===== src/rtl/alu_arbiter.sv =====
// -----------------------------------------------------------------------------
// alu_arbiter
// Shares one combinational ALU between two valid/ready requesters. The granted
// request's operands are registered onto the ALU inputs. The ALU gets one full
// cycle to settle. The result and flags are then captured and returned on the
// granted requester's response channel.
//
// Optional build macro: ALU_ARB_FIXED_PRIO_EN
//   undefined (default) : round-robin, the requester not served last wins a tie
//   defined             : requester 0 always wins a tie; last is still tracked
//
// Ports
//   clk, rst_n              clock, async active-low reset
//   req_valid/req_ready[1:0] per-requester request handshake
//   req_a*/req_b*/req_ctrl*  operands and ALU control per requester
//   rsp_valid/rsp_ready[1:0] per-requester response handshake
//   rsp_data, rsp_flags      captured result and {carry, ovf, zero}
//   alu_a, alu_b, alu_ctrl   registered ALU inputs
//   alu_out, alu_zero/ovf/carry  ALU result and flags
//   busy                     high outside IDLE
//   ops_done                 saturating count of completed responses
//
// state | meaning
// IDLE  | waiting for a request; req_ready is driven from arbitration
// EXEC  | ALU settling on registered operands
// RESP  | result held on rsp_* until the granted requester accepts it
// -----------------------------------------------------------------------------
module alu_arbiter #(
    parameter int WIDTH  = 32,
    parameter int CTRL_W = 4,
    parameter int CNT_W  = 16
) (
    input  logic              clk,
    input  logic              rst_n,
    input  logic [1:0]        req_valid,
    output logic [1:0]        req_ready,
    input  logic [WIDTH-1:0]  req_a0,
    input  logic [WIDTH-1:0]  req_a1,
    input  logic [WIDTH-1:0]  req_b0,
    input  logic [WIDTH-1:0]  req_b1,
    input  logic [CTRL_W-1:0] req_ctrl0,
    input  logic [CTRL_W-1:0] req_ctrl1,
    output logic [1:0]        rsp_valid,
    input  logic [1:0]        rsp_ready,
    output logic [WIDTH-1:0]  rsp_data,
    output logic [2:0]        rsp_flags,
    output logic [WIDTH-1:0]  alu_a,
    output logic [WIDTH-1:0]  alu_b,
    output logic [CTRL_W-1:0] alu_ctrl,
    input  logic [WIDTH-1:0]  alu_out,
    input  logic              alu_zero,
    input  logic              alu_ovf,
    input  logic              alu_carry,
    output logic              busy,
    output logic [CNT_W-1:0]  ops_done
);

    typedef enum logic [1:0] {IDLE, EXEC, RESP} state_t;

    state_t            state_q, state_d;
    logic              gnt_q, gnt_d;
    logic              last_q, last_d;
    logic              gnt_nxt;
    logic              accept;
    logic              rsp_done;

    logic [WIDTH-1:0]  alu_a_q, alu_b_q;
    logic [CTRL_W-1:0] alu_ctrl_q;
    logic [WIDTH-1:0]  rsp_data_q;
    logic [2:0]        rsp_flags_q;
    logic [CNT_W-1:0]  ops_q;

    // Arbitration. With a single valid request its index is simply req_valid[1].
    always_comb begin
`ifdef ALU_ARB_FIXED_PRIO_EN
        gnt_nxt = ~req_valid[0];
`else
        if (&req_valid) gnt_nxt = ~last_q;
        else            gnt_nxt = req_valid[1];
`endif
    end

    assign accept   = (state_q == IDLE) && (|req_valid);
    assign rsp_done = (state_q == RESP) && rsp_ready[gnt_q];

    // State register
    always_ff @(posedge clk or negedge rst_n) begin
        if (!rst_n) begin
            state_q <= IDLE;
            gnt_q   <= 1'b0;
            last_q  <= 1'b1;
        end else begin
            state_q <= state_d;
            gnt_q   <= gnt_d;
            last_q  <= last_d;
        end
    end

    // Next state
    always_comb begin
        state_d = state_q;
        gnt_d   = gnt_q;
        last_d  = last_q;
        case (state_q)
            IDLE: begin
                if (accept) begin
                    gnt_d   = gnt_nxt;
                    state_d = EXEC;
                end
            end
            EXEC: state_d = RESP;
            RESP: begin
                if (rsp_done) begin
                    last_d  = gnt_q;
                    state_d = IDLE;
                end
            end
            default: state_d = IDLE;
        endcase
    end

    // Outputs
    always_comb begin
        req_ready = 2'b00;
        rsp_valid = 2'b00;
        busy      = (state_q != IDLE);
        if (state_q == IDLE) req_ready[gnt_nxt] = req_valid[gnt_nxt];
        if (state_q == RESP) rsp_valid[gnt_q]   = 1'b1;
    end

    // Datapath registers; the ALU inputs hold whenever no request is accepted.
    always_ff @(posedge clk or negedge rst_n) begin
        if (!rst_n) begin
            alu_a_q     <= '0;
            alu_b_q     <= '0;
            alu_ctrl_q  <= '0;
            rsp_data_q  <= '0;
            rsp_flags_q <= '0;
            ops_q       <= '0;
        end else begin
            if (accept) begin
                alu_a_q    <= gnt_nxt ? req_a1    : req_a0;
                alu_b_q    <= gnt_nxt ? req_b1    : req_b0;
                alu_ctrl_q <= gnt_nxt ? req_ctrl1 : req_ctrl0;
            end
            if (state_q == EXEC) begin
                rsp_data_q  <= alu_out;
                rsp_flags_q <= {alu_carry, alu_ovf, alu_zero};
            end
            if (rsp_done && (ops_q != '1)) ops_q <= ops_q + 1'b1;
        end
    end

    assign alu_a     = alu_a_q;
    assign alu_b     = alu_b_q;
    assign alu_ctrl  = alu_ctrl_q;
    assign rsp_data  = rsp_data_q;
    assign rsp_flags = rsp_flags_q;
    assign ops_done  = ops_q;

endmodule


===== config.mk =====
export PLATFORM = asap7
export DESIGN_NAME = alu_arbiter
export DESIGN_NICKNAME = d
export VERILOG_FILES = /design/src/rtl/alu_arbiter.sv
export SDC_FILE = /design/constraint.sdc
export NUM_CORES = 1
export LEC_CHECK = 0
export ABC_AREA = 1
export BUFFER_PORTS_ARGS = -buffer_cell BUFx2_ASAP7_75t_R
export CORE_ASPECT_RATIO = 0.6
export CORE_MARGIN = 2
export CORE_UTILIZATION = 34
export CORNER = WC
export DETAILED_ROUTE_END_ITERATION = 16
export GPL_TIMING_DRIVEN = 1
export MAX_ROUTING_LAYER = M5
export PLACE_DENSITY = 0.64
export SYNTH_ARGS = -nofsm -noshare
export SYNTH_HDL_FRONTEND = slang
export SYNTH_SLANG_ARGS = --single-unit

===== constraint.sdc =====
# times in ps, capacitances in fF
create_clock -name clk -period 380 [get_ports clk]
set_input_delay 0 -clock clk [delete_from_list [all_inputs] [get_ports clk]]
set_output_delay 0 -clock clk [all_outputs]
set_load 2 [all_outputs]

===== asap7_excerpts/config.mk =====
# Some lines of asap7/config.mk
# The design's config.mk overrides what is set with ?=.
export DONT_USE_CELLS          = *x1p*_ASAP7* *xp*_ASAP7*
export DONT_USE_CELLS          += SDF* ICG*
export IO_PLACER_H             ?= M4
export IO_PLACER_V             ?= M5
export MIN_ROUTING_LAYER       ?= M2
export MIN_CLK_ROUTING_LAYER   ?= M4
export MAX_ROUTING_LAYER       ?= M7

===== asap7_excerpts/tech.lef =====
# Some lines of asap7/lef/asap7_tech_1x_201209.lef
LAYER M2
  TYPE ROUTING ;
  DIRECTION HORIZONTAL ;
  WIDTH 0.018 ;
  PITCH 0.045 0.036 ;
END M2
LAYER M3
  TYPE ROUTING ;
  DIRECTION VERTICAL ;
  PITCH 0.036 ;
  WIDTH 0.018 ;
END M3
LAYER M4
  TYPE ROUTING ;
  DIRECTION HORIZONTAL ;
  PITCH 0.048 ;
  WIDTH 0.024 ;
END M4
LAYER M5
  TYPE ROUTING ;
  DIRECTION VERTICAL ;
  PITCH 0.048 ;
  WIDTH 0.024 ;
END M5
LAYER M6
  TYPE ROUTING ;
  DIRECTION HORIZONTAL ;
  PITCH 0.064 ;
  WIDTH 0.032 ;
END M6
LAYER M7
  TYPE ROUTING ;
  DIRECTION VERTICAL ;
  PITCH 0.064 ;
  WIDTH 0.032 ;
  TYPE ROUTING ;
  DIRECTION VERTICAL ;
END M7
# Some lines of asap7/lef/asap7sc7p5t_28_R_1x_220121a.lef
SITE asap7sc7p5t
  CLASS CORE ;
  SIZE 0.054 BY 0.270 ;
END asap7sc7p5t

===== asap7_excerpts/setRC.tcl =====
# Some lines of asap7/setRC.tcl
# kohm/um and fF/um, for estimates until the routed wires are extracted.
set_layer_rc -layer M2 -resistance 4.62311E-02 -capacitance 1.84542E-01
set_layer_rc -layer M3 -resistance 3.63251E-02 -capacitance 1.53955E-01
set_layer_rc -layer M4 -resistance 2.03083E-02 -capacitance 1.89434E-01
set_layer_rc -layer M5 -resistance 1.93005E-02 -capacitance 1.71593E-01
set_layer_rc -layer M6 -resistance 1.18619E-02 -capacitance 1.76146E-01
set_layer_rc -layer M7 -resistance 1.25311E-02 -capacitance 1.47030E-01
set_wire_rc -signal -resistance 3.23151E-02 -capacitance 1.73323E-01
set_wire_rc -clock -resistance 5.13971E-02 -capacitance 1.44549E-01

===== asap7_excerpts/cells.lib =====
/* Excerpt of the cell library that the flow read, with its values unchanged. It holds, for a
   selection of cell families, the type with the most total area after synthesis of the first run.
   It also covers part of the worst setup path after layout of the first run. Delay tables are given
   for some arcs of that path. The other tables are samples, cut to their first index points. Units
   and nominal conditions, the same in each file, are given once. Other cells, attributes and tables
   are omitted. */
/* asap7/lib/NLDM/asap7sc7p5t_INVBUF_RVT_SS_nldm_220122.lib.gz */
library (asap7sc7p5t_INVBUF_RVT_SS_nldm_211120) {
  delay_model : table_lookup;
  capacitive_load_unit (1,ff);
  leakage_power_unit : "1pW";
  time_unit : "1ps";
  voltage_unit : "1V";
  input_threshold_pct_fall : 50;
  input_threshold_pct_rise : 50;
  nom_temperature : 100;
  nom_voltage : 0.63;
  output_threshold_pct_fall : 50;
  output_threshold_pct_rise : 50;
  slew_lower_threshold_pct_fall : 10;
  slew_lower_threshold_pct_rise : 10;
  slew_upper_threshold_pct_fall : 90;
  slew_upper_threshold_pct_rise : 90;
  operating_conditions (PVT_0P63V_100C) {
    process : 1;
    temperature : 100;
    voltage : 0.63;
  }
  lu_table_template (delay_template_7x7_x1) {
    variable_1 : input_net_transition;
    variable_2 : total_output_net_capacitance;
  }
  cell (BUFx3_ASAP7_75t_R) {
    area : 0.08748;
    pin (Y) {
      direction : output;
      function : "A";
      timing () {
        related_pin : "A";
        timing_sense : positive_unate;
        timing_type : combinational;
        cell_rise (delay_template_7x7_x1) {
          index_1 ("5, 10, 20, 40, 80, 160, 320");
          index_2 ("1.44, 2.88, 5.76, 11.52, 23.04, 46.08, 92.16");
          values ( \
            "21.6123, 25.3873, 32.0785, 44.7256, 69.5331, 118.873, 217.384", \
            "23.3848, 27.1437, 33.8478, 46.5008, 71.3093, 120.657, 219.173", \
            "27.1431, 30.8771, 37.5719, 50.2205, 75.0318, 124.384, 222.905", \
            "33.8486, 37.6256, 44.2903, 56.9299, 81.7746, 131.14, 229.669", \
            "43.5504, 47.4832, 54.324, 67.0602, 91.8163, 141.166, 239.709", \
            "57.0291, 61.3566, 68.4197, 81.1013, 105.991, 155.123, 253.688", \
            "75.1665, 80.082, 87.7301, 100.672, 125.284, 174.562, 273.628" \
          );
        }
      }
    }
    pin (A) {
      direction : input;
      capacitance : 0.587707;
      rise_capacitance : 0.587656;
      fall_capacitance : 0.587707;
    }
  }
  cell (INVx1_ASAP7_75t_R) {
    area : 0.04374;
    leakage_power () {
      value : 707.158;
    }
    pin (Y) {
      direction : output;
      function : "!A";
    }
    pin (A) {
      direction : input;
      capacitance : 0.578766;
      rise_capacitance : 0.578766;
      fall_capacitance : 0.578112;
    }
  }
}
/* asap7/lib/NLDM/asap7sc7p5t_OA_RVT_SS_nldm_211120.lib.gz */
library (asap7sc7p5t_OA_RVT_SS_nldm_211120) {
  cell (OAI22x1_ASAP7_75t_R) {
    area : 0.1458;
    leakage_power () {
      value : 2409.13;
    }
    pin (Y) {
      direction : output;
      function : "(!A1 * !A2) + (!B1 * !B2)";
    }
    pin (A1) {
      direction : input;
      capacitance : 0.986373;
      rise_capacitance : 0.978498;
      fall_capacitance : 0.986373;
    }
    pin (A2) {
      direction : input;
      capacitance : 1.12479;
      rise_capacitance : 1.12479;
      fall_capacitance : 1.12278;
    }
    pin (B1) {
      direction : input;
      capacitance : 0.900174;
      rise_capacitance : 0.900174;
      fall_capacitance : 0.897666;
    }
    pin (B2) {
      direction : input;
      capacitance : 1.03847;
      rise_capacitance : 1.03847;
      fall_capacitance : 1.02743;
    }
  }
}
/* asap7/lib/NLDM/asap7sc7p5t_SEQ_RVT_SS_nldm_220123.lib */
library (asap7sc7p5t_SEQ_RVT_SS_nldm_220123) {
  power_lut_template (passive_power_template_7x1) {
    variable_1 : input_transition_time;
  }
  cell (DFFASRHQNx1_ASAP7_75t_R) {
    area : 0.37908;
    leakage_power () {
      value : 4004.39;
    }
    pin (QN) {
      direction : output;
      function : "IQN";
    }
    pin (CLK) {
      direction : input;
      capacitance : 0.433982;
      rise_capacitance : 0.433982;
      fall_capacitance : 0.433396;
      internal_power () {
        when : "(!D * !RESETN * !SETN * !QN)";
        rise_power (passive_power_template_7x1) {
          index_1 ("5, 10, 20");
          values ( \
            "0.212268, 0.210696, 0.208206" \
          );
        }
      }
    }
    pin (D) {
      direction : input;
      capacitance : 0.527811;
      rise_capacitance : 0.527811;
      fall_capacitance : 0.521693;
    }
    pin (RESETN) {
      direction : input;
      capacitance : 0.704025;
      rise_capacitance : 0.704025;
      fall_capacitance : 0.701066;
    }
    pin (SETN) {
      direction : input;
      capacitance : 1.02641;
      rise_capacitance : 1.02641;
      fall_capacitance : 1.0259;
    }
    ff (IQN,IQNN) {
      clear : "!SETN";
      clocked_on : "CLK";
      next_state : "!D";
      preset : "!RESETN";
    }
  }
}
/* asap7/lib/NLDM/asap7sc7p5t_SIMPLE_RVT_SS_nldm_211120.lib.gz */
library (asap7sc7p5t_SIMPLE_RVT_SS_nldm_211120) {
  lu_table_template (delay_template_7x7_x1) {
    variable_1 : input_net_transition;
    variable_2 : total_output_net_capacitance;
  }
  cell (NOR2x1_ASAP7_75t_R) {
    area : 0.08748;
    leakage_power () {
      value : 1352.53;
    }
    pin (Y) {
      direction : output;
      function : "(!A * !B)";
    }
    pin (A) {
      direction : input;
      capacitance : 0.940205;
      rise_capacitance : 0.913092;
      fall_capacitance : 0.940205;
    }
    pin (B) {
      direction : input;
      capacitance : 0.955654;
      rise_capacitance : 0.955654;
      fall_capacitance : 0.953931;
    }
  }
  cell (NOR2x2_ASAP7_75t_R) {
    area : 0.1458;
    pin (Y) {
      direction : output;
      function : "(!A * !B)";
      timing () {
        related_pin : "A";
        timing_sense : negative_unate;
        timing_type : combinational;
        cell_fall (delay_template_7x7_x1) {
          index_1 ("5, 10, 20, 40, 80, 160, 320");
          index_2 ("1.44, 2.88, 5.76, 11.52, 23.04, 46.08, 92.16");
          values ( \
            "11.87, 15.5269, 22.6704, 36.7496, 64.7385, 120.591, 232.216", \
            "13.6307, 17.3218, 24.4752, 38.583, 66.4719, 122.514, 233.964", \
            "17.3394, 21.0261, 28.1682, 42.2903, 70.3239, 126.044, 237.526", \
            "23.4837, 28.217, 35.8655, 49.7861, 77.8658, 133.561, 245", \
            "32.3433, 38.6908, 49.063, 65.4783, 93.3332, 148.762, 260.024", \
            "44.9581, 53.5705, 68.2918, 90.2638, 124.331, 180.395, 291.219", \
            "63.4885, 75.2719, 95.1089, 125.308, 172.747, 242.665, 354.188" \
          );
        }
      }
    }
    pin (A) {
      direction : input;
      capacitance : 1.81013;
      rise_capacitance : 1.75854;
      fall_capacitance : 1.81013;
    }
    pin (B) {
      direction : input;
      capacitance : 1.92722;
      rise_capacitance : 1.92722;
      fall_capacitance : 1.9247;
    }
  }
}

### Use of the excerpt's cells after synthesis of the first run

Cells by type:

| cell | number | total area (µm²) |
|---|---|---|
| DFFASRHQNx1 | 123 | 46.627 |
| OAI22x1 | 68 | 9.914 |
| INVx1 | 190 | 8.311 |
| NOR2x1 | 92 | 8.048 |
| NOR2x2 | 4 | 0.583 |
| BUFx3 | 4 | 0.350 |
| other types (21) | 261 | 25.267 |
| total | 742 | 99.100 |

### Slew, load and delay along the final worst setup path of the first run

With extracted wires. A load is pins plus wire; the timer also models wire resistance, so a delay can differ from the table's value at that load.

| launch | value |
|---|---|
| path type | flip-flop to flip-flop |
| launch clock arrival | 112.7 ps |

Arcs:

| cell | timing arc | edges | input wire delay (ps) | slew at the input (ps) | fanout | load (fF) | cell delay (ps) | arrival at the output (ps) |
|---|---|---|---|---|---|---|---|---|
| DFFASRHQNx1 | CLK to QN | rise to rise | 0.0 | 18.0 | 2 | 2.06 | 94.1 | 206.8 |
| NOR2x1 | A to Y | rise to fall | 0.3 | 51.2 | 2 | 1.72 | 32.9 | 240.0 |
| NAND2x1 | A to Y | fall to rise | 0.1 | 32.8 | 2 | 2.68 | 38.0 | 278.1 |
| NOR2x2 | A to Y | rise to fall | 0.3 | 51.1 | 2 | 2.95 | 31.3 | 309.6 |
| NAND2x2 | B to Y | fall to rise | 0.2 | 30.6 | 2 | 2.71 | 25.5 | 335.4 |
| BUFx3 | A to Y | rise to rise | 0.1 | 31.1 | 7 | 7.65 | 44.9 | 380.4 |
| NAND2x1 | A to Y | rise to fall | 0.5 | 44.1 | 1 | 0.95 | 20.2 | 401.1 |
| XOR2x2 | A to Y | fall to rise | 0.1 | 20.6 | 1 | 0.63 | 49.3 | 450.5 |

| at the end point | value |
|---|---|
| arrival time | 450.5 ps |
| data required time | 457.4 ps |
| path slack | 6.9 ps |

==> results of run 1 <==
==> stage by stage <==
stage	std cells	total power [mW]	util	setup TNS, ps
2_1_floorplan	864	1.26	-	-145
3_3_place_gp	1276	1.57	0.461	0
3_5_place_dp	1276	1.58	0.461	-3.55
4_1_cts	1583	2.12	0.558	0
5_1_grt	1904	2.26	0.641	-9.77
6_report	1904	2.18	0.641	0
==> flip-flops by register name, indices dropped and copies added (netlist names) <==
signal and flops:
alu_ctrl 4, ops_done 16, last_q 1, alu_a 32, rsp_flags 3, state_q 2, gnt_q 1, rsp_data 32
alu_b 32
==> where the power goes <==
part / internal [mW] / total [mW] / switching, mW
registers: 0.517 / 0.628 / 0.111
logic: 0.551 / 1.11 / 0.563
clock network: 0.280 / 0.435 / 0.155
==> final timing paths <==
path / end / from / slack, ps
hold reg to reg: alu_a[26]$_DFFE_PN0P_ / alu_a[26]$_DFFE_PN0P_ / 83
setup reg to reg: ops_done[5]$_DFFE_PN0P_ / ops_done[12]$_DFFE_PN0P_ / 7
max in group asynchronous: last_q$_DFFE_PN1P_ / rst_n / 255
min in group asynchronous: state_q[0]$_DFFE_PN0P_ / rst_n / 17
setup / recovery: ops_done[5]$_DFFE_PN0P_ / ops_done[12]$_DFFE_PN0P_ / 7
hold / removal: alu_a[9]$_DFFE_PN0P_ / req_a1[9] / -26
==> worst min-delay path, cell delays in order <==
cell	delay [ps]
BUFx2	24
BUFx2	27
BUFx2	27
NOR2x1	17
OAI22x1	15
==> Yosys cell counts <==
cell / number
AND2x2: 4
AND3x1: 3
AND4x1: 1
AO21x1: 71
AO31x2: 1
AOI21x1: 6
AOI22x1: 1
BUFx12f: 1
BUFx2: 32
BUFx3: 4
BUFx4f: 1
BUFx6f: 2
DFFASRHQNx1: 123
INVx1: 190
INVx2: 7
NAND2x1: 59
NAND2x2: 8
NAND3x1: 2
NOR2x1: 92
NOR2x2: 4
NOR3x1: 4
OA21x2: 37
OAI21x1: 9
OAI22x1: 68
OR2x2: 1
TIEHIx1: 1
XOR2x2: 10
==> cells by family (layout without fill, tap and decap cells) <==
logic type / after synthesis / count (layout) / share of synthesized area
flops: 123 / 123 / 0.471
other cells: 1 / 123 / 0.000441
compound gates: 193 / 193 / 0.222
buf+inv: 237 / 1181 / 0.122
xor+xnor: 10 / 10 / 0.0162
simple gates: 178 / 178 / 0.169
==> area by class of cell <==
cell class              count  area [um2]  share of cell area
repair buffers            952        71.2               0.390
flip-flops and latches    123        46.6               0.256
multi-input cells         381        40.6               0.222
inverters                 197        8.78              0.0481
clock buffers              21        6.09              0.0334
tie cells                 123        5.38              0.0295
well taps                  96        2.80              0.0153
clock inverters            11        1.01             0.00551
==> routing by layer <==
layer  vias up  global-route usage  wire length (um)
M5           0              0.0466               272
M2        5694               0.173              1160
M1        4256                   -                 -
M6           0                   -                 0
M3         807               0.161              1900
M7           -                   -                 0
M4         226              0.0452               460
==> timing repair <==
action	4_1_cts	5_1_grt
hold buffers	265	319
pin swaps	2	2
cloned	2	0
setup endpoints to repair	7	9
endpoints found under the hold margin	162	108
setup buffers	8	2
==> key figures, run 1 <==
Run status
  – Status: complete, but fails checks
  – Violated checks: hold timing

Finish
  – Final nets: 1,972
  – Commonest non-fill, non-tap cell in the layout: BUFx2
  – Post-route cell area: 182 um2
  – FILL cells: 1,247
  – Area delta synth->final: 84.1%
  – Share of cells above drive strength 1: 0.587
  – ANT cells: 0
  – Most frequent cells in the layout: 918 x BUFx2, 189 x INVx1, 123 x DFFASRHQNx1, 123 x TIEHIx1, 91 x NOR2x1

Synth
  – Largest cells by area after synthesis: DFFASRHQNx1 47%, OAI22x1 10%, INVx1 8.4%, NOR2x1 8.1%, AO21x1 6.3%
  – Syn avg cell area: 0.134 um2
  – Sequential area share after synthesis: 0.471
  – Largest area contributor in the netlist: DFFASRHQNx1
  – #FFs+latches synth: 123
  – Synth Instances: 742
  – Synth top area share: 0.471
  – Yosys cell types: 27
  – Syn. warnings: 1
  – Mapped Area: 99.1 um2

Power
  – Peak VDD IR: 7.14 mV
  – P_leak: 1970 nW
  – PwrDens: 11,900 nW/um2

Drt
  – DRT Wirelength: 3790 um
  – Total number of vias: 11,000
  – DR WL/cell: 1.99 um
  – Post-route ant nets: 0
  – Final routed DRC violation total: 0
  – DR iter-0 viols: 179
  – DR pass1 iterations: 4
  – DR vias/cell: 5.77

Worst setup path
  – Crit path depth: 7
  – CP endpoint kind: register
  – Top Family by Delay on Critical Path: simple AND/OR/NAND/NOR gates
  – Slowest CP cell: DFFASRHQNx1
  – Worst setup path category: reg -> reg
  – Worst path arrival time: 451 ps
  – Cell mode on critical path: NAND2x1
  – Largest stage delay on the critical path: 94 ps
  – CP Buf/Inv Count: 1
  – Worst Reg-to-Reg Cells: 7
  – Startpoint types: register
  – Worst EP required: 457 ps
  – Max FO, Critical Path: 7
  – Worst path cell trace: NOR2x1, NAND2x1, NOR2x2, NAND2x2, BUFx3, NAND2x1, XOR2x2

Timing
  – Clk_skew: 9.40 ps
  – Post-layout minimum cycle time: 373 ps
  – Final setup margin: 6.90 ps
  – Slew @ Worst Pin: 168 ps
  – Hold WS: -26.2 ps
  – Final Max Tran Viols: 0
  – Slew HR: 0.474
  – Fmax: 2680 MHz
  – Tcrit/Tclk final: 0.982
  – Final setup violating endpoints: 0
  – Hold Vio Cnt, Final: 25

Place
  – Port Buf Inserts: 300
  – DP HPWL: 2380 um
  – Pre-CTS WS: -1.85 ps
  – Placed cell area: 131 um2
  – Placer Congestion: 0.604

Global routing
  – Gr ovfl total: 0
  – Largest net degree at the start of global routing: 55
  – Total track usage: 0.112
  – First-pass GRT wire length: 4840 um
  – Number of global-route vias before repair: 8,947

Floorplan
  – Die H: 17.2 um
  – Core area: 285 um2
  – Effective utilization at floorplan: 0.348
  – Die area: 449 um2
  – Site Rows: 48
  – I/O Pins: 301
  – Die width: 26.0 um

Clock tree
  – CTS tree: built
  – Sink Count: 123
  – Clock latency on the worst-skew pair: 115 ps
  – CTS buffer count: 17
  – H-tree lvl count: 4
  – CTS Root Cell: BUFx8
  – Clk buf depth: 2
  – Worst-path clk slew: 18 ps

Worst hold path
  – Hold/Removal Path Class: in -> reg
  – Hold path depth: 5

Flow run
  – Max-cap viol count: 0
(Power assumes the default switching activity.)
==> run 2, diff against run 1 <==
- CORE_ASPECT_RATIO: 0.6 -> not set
==> key figures, run 2 (synthesis gave the netlist of run 1 again) <==
Worst setup path
  – CP endpoint kind: register
  – Critical path destination: alu_b[13]$_DFFE_PN0P_
  – R2R Path Start: state_q[0]$_DFFE_PN0P_
  – Worst setup path category: reg -> reg
  – Max FO, Critical Path: 12
  – RR Endpoint: alu_b[13]$_DFFE_PN0P_
  – Worst EP required: 466 ps
  – Critical Path Source: state_q[0]$_DFFE_PN0P_
  – Worst Reg-to-Reg Cells: 6
  – Worst path arrival time: 477 ps
  – Startpoint types: register
  – R2R Setup Slk: -11 ps

Floorplan
  – Die area: 444 um2
  – Die H: 21.1 um
  – Core area: 285 um2
  – I/O Pins: 301
  – Effective utilization at floorplan: 0.348
  – Die width: 21.1 um
  – Site Rows: 62

Timing
  – Fmax: 2560 MHz
  – Slew @ Worst Pin: 198 ps
  – Final setup margin: -11.2 ps
  – RSZ-0062 raised after global routing: true
  – Final Max Tran Viols: 0
  – Hold Vio Cnt, Final: 21
  – Clk_skew: 7.88 ps
  – Final setup violating endpoints: 53
  – Post-layout minimum cycle time: 391 ps
  – Hold WS: -36.6 ps
  – Tcrit/Tclk final: 1.03
  – Slew HR: 0.382
  – Setup TNS: -207 ps

Power
  – PwrDens: 11,100 nW/um2
  – Clock network power share: 0.156
  – Net Sw Frac: 0.398
  – Gate power share: 0.536
  – Peak VDD IR: 4.61 mV
  – Internal Power: 1.23 mW
  – P_leak: 1970 nW
  – Sw power: 0.816 mW
  – Flop pwr share: 0.308

Global routing
  – Total track usage: 0.112
  – Gr ovfl total: 0
  – Number of global-route vias before repair: 9,068
  – Largest net degree at the start of global routing: 55
  – First-pass GRT wire length: 4790 um

Clock tree
  – CTS buffer count: 17
  – CTS tree: built
  – Clock latency on the worst-skew pair: 123 ps
  – Clk buf depth: 2
  – Sink Count: 123
  – Worst-path clk slew: 23 ps
  – CTS Root Cell: BUFx4
  – H-tree lvl count: 4

Finish
  – Multi-input logic area: 40.7 um2
  – Most frequent cells in the layout: 940 x BUFx2, 189 x INVx1, 123 x DFFASRHQNx1, 123 x TIEHIx1, 89 x NOR2x1
  – FILL cells: 1,190
  – Area delta synth->final: 85.7%
  – Post-route cell area: 184 um2
  – Post-Route Utilization: 0.646
  – ANT cells: 0
  – Share of cells above drive strength 1: 0.595
  – Commonest non-fill, non-tap cell in the layout: BUFx2
  – Area occupied by registers: 46.6 um2
  – Final nets: 1,999

Drt
  – DR WL M3: 1890 um
  – Total number of vias: 11,300
  – DRT Wirelength: 3930 um
  – DR iter-0 viols: 243
  – DR pass1 iterations: 4
  – Final routed DRC violation total: 0
  – M2 Routed Length: 1210 um
  – DR vias/cell: 5.77
  – Post-route ant nets: 0
  – DR WL/cell: 2.01 um
  – M4 WL: 565 um

Worst hold path
  – Hold/Removal Path Class: in -> reg
  – Hold wc startpoint: req_a1[28]

Place
  – Port Buf Inserts: 300
  – DP HPWL: 2340 um
  – Placer Congestion: 0.609
  – Placed cell area: 133 um2

Run status
  – Status: complete, but fails checks
  – Violated checks: hold timing, setup timing

Flow run
  – Max-cap viol count: 0
[run 2: worst min-delay path by stage]
stage,end,slack [ps],cells past startpoint
finish,alu_a[28]$_DFFE_PN0P_,-37,5
global route,alu_a[0]$_DFFE_PN0P_,-44,5
CTS,alu_a[13]$_DFFE_PN0P_,-79,4
detailed placement,last_q$_DFFE_PN1P_,21,2
global placement,last_q$_DFFE_PN1P_,21,2
floorplan,last_q$_DFFE_PN1P_,-43,0
[run 2: power by group through the flow]
stage / combinational [mW] / sequential, mW / clock, mW
detailed placement: 0.950 / 0.628 / 0
finish: 1.10 / 0.632 / 0.319
CTS: 1.00 / 0.625 / 0.324
global placement: 0.940 / 0.631 / 0
floorplan: 0.643 / 0.621 / 0
global route: 1.15 / 0.639 / 0.333
[run 2: layout make-up]
class                      count  area share
clock inverter                12     0.00586
inverter                     197      0.0477
sequential                   123       0.253
tap                          124      0.0196
clock buffer                  20      0.0213
multi-input combinational    381       0.221
tie                          123      0.0292
timing repair buffer         979       0.402
[run 2: critical path, cell delays in order, from the launching register on]
cell	delay, ps
DFFASRHQNx1	100
BUFx3	41
NAND2x2	14
AO21x2	69
BUFx3	59
AO21x1	44
OAI22x1	24
[run 2: through the flow]
stage | worst slack [ps] | total power [mW] | cells
2_1_floorplan | -9.01 | 1.26 | 864
3_3_place_gp | -0.114 | 1.57 | 1311
3_5_place_dp | -2.76 | 1.58 | 1311
4_1_cts | -3.58 | 1.95 | 1623
5_1_grt | -16.9 | 2.12 | 1959
6_report | -11.2 | 2.05 | 1959
[run 2: timing repair]
action | in CTS | in global routing
gates cloned | 1 | 1
pin swaps | 2 | 9
endpoints found under the setup margin | 33 | 97
hold endpoints to repair | 173 | 104
hold buffers | 272 | 328
setup buffers | 7 | 7
[run 2: per-layer routing]
layer,global-route usage,part of all wire
M7,-,0
M6,-,0
M5,0.0375,0.067
M4,0.0532,0.14
M3,0.159,0.48
M2,0.178,0.31
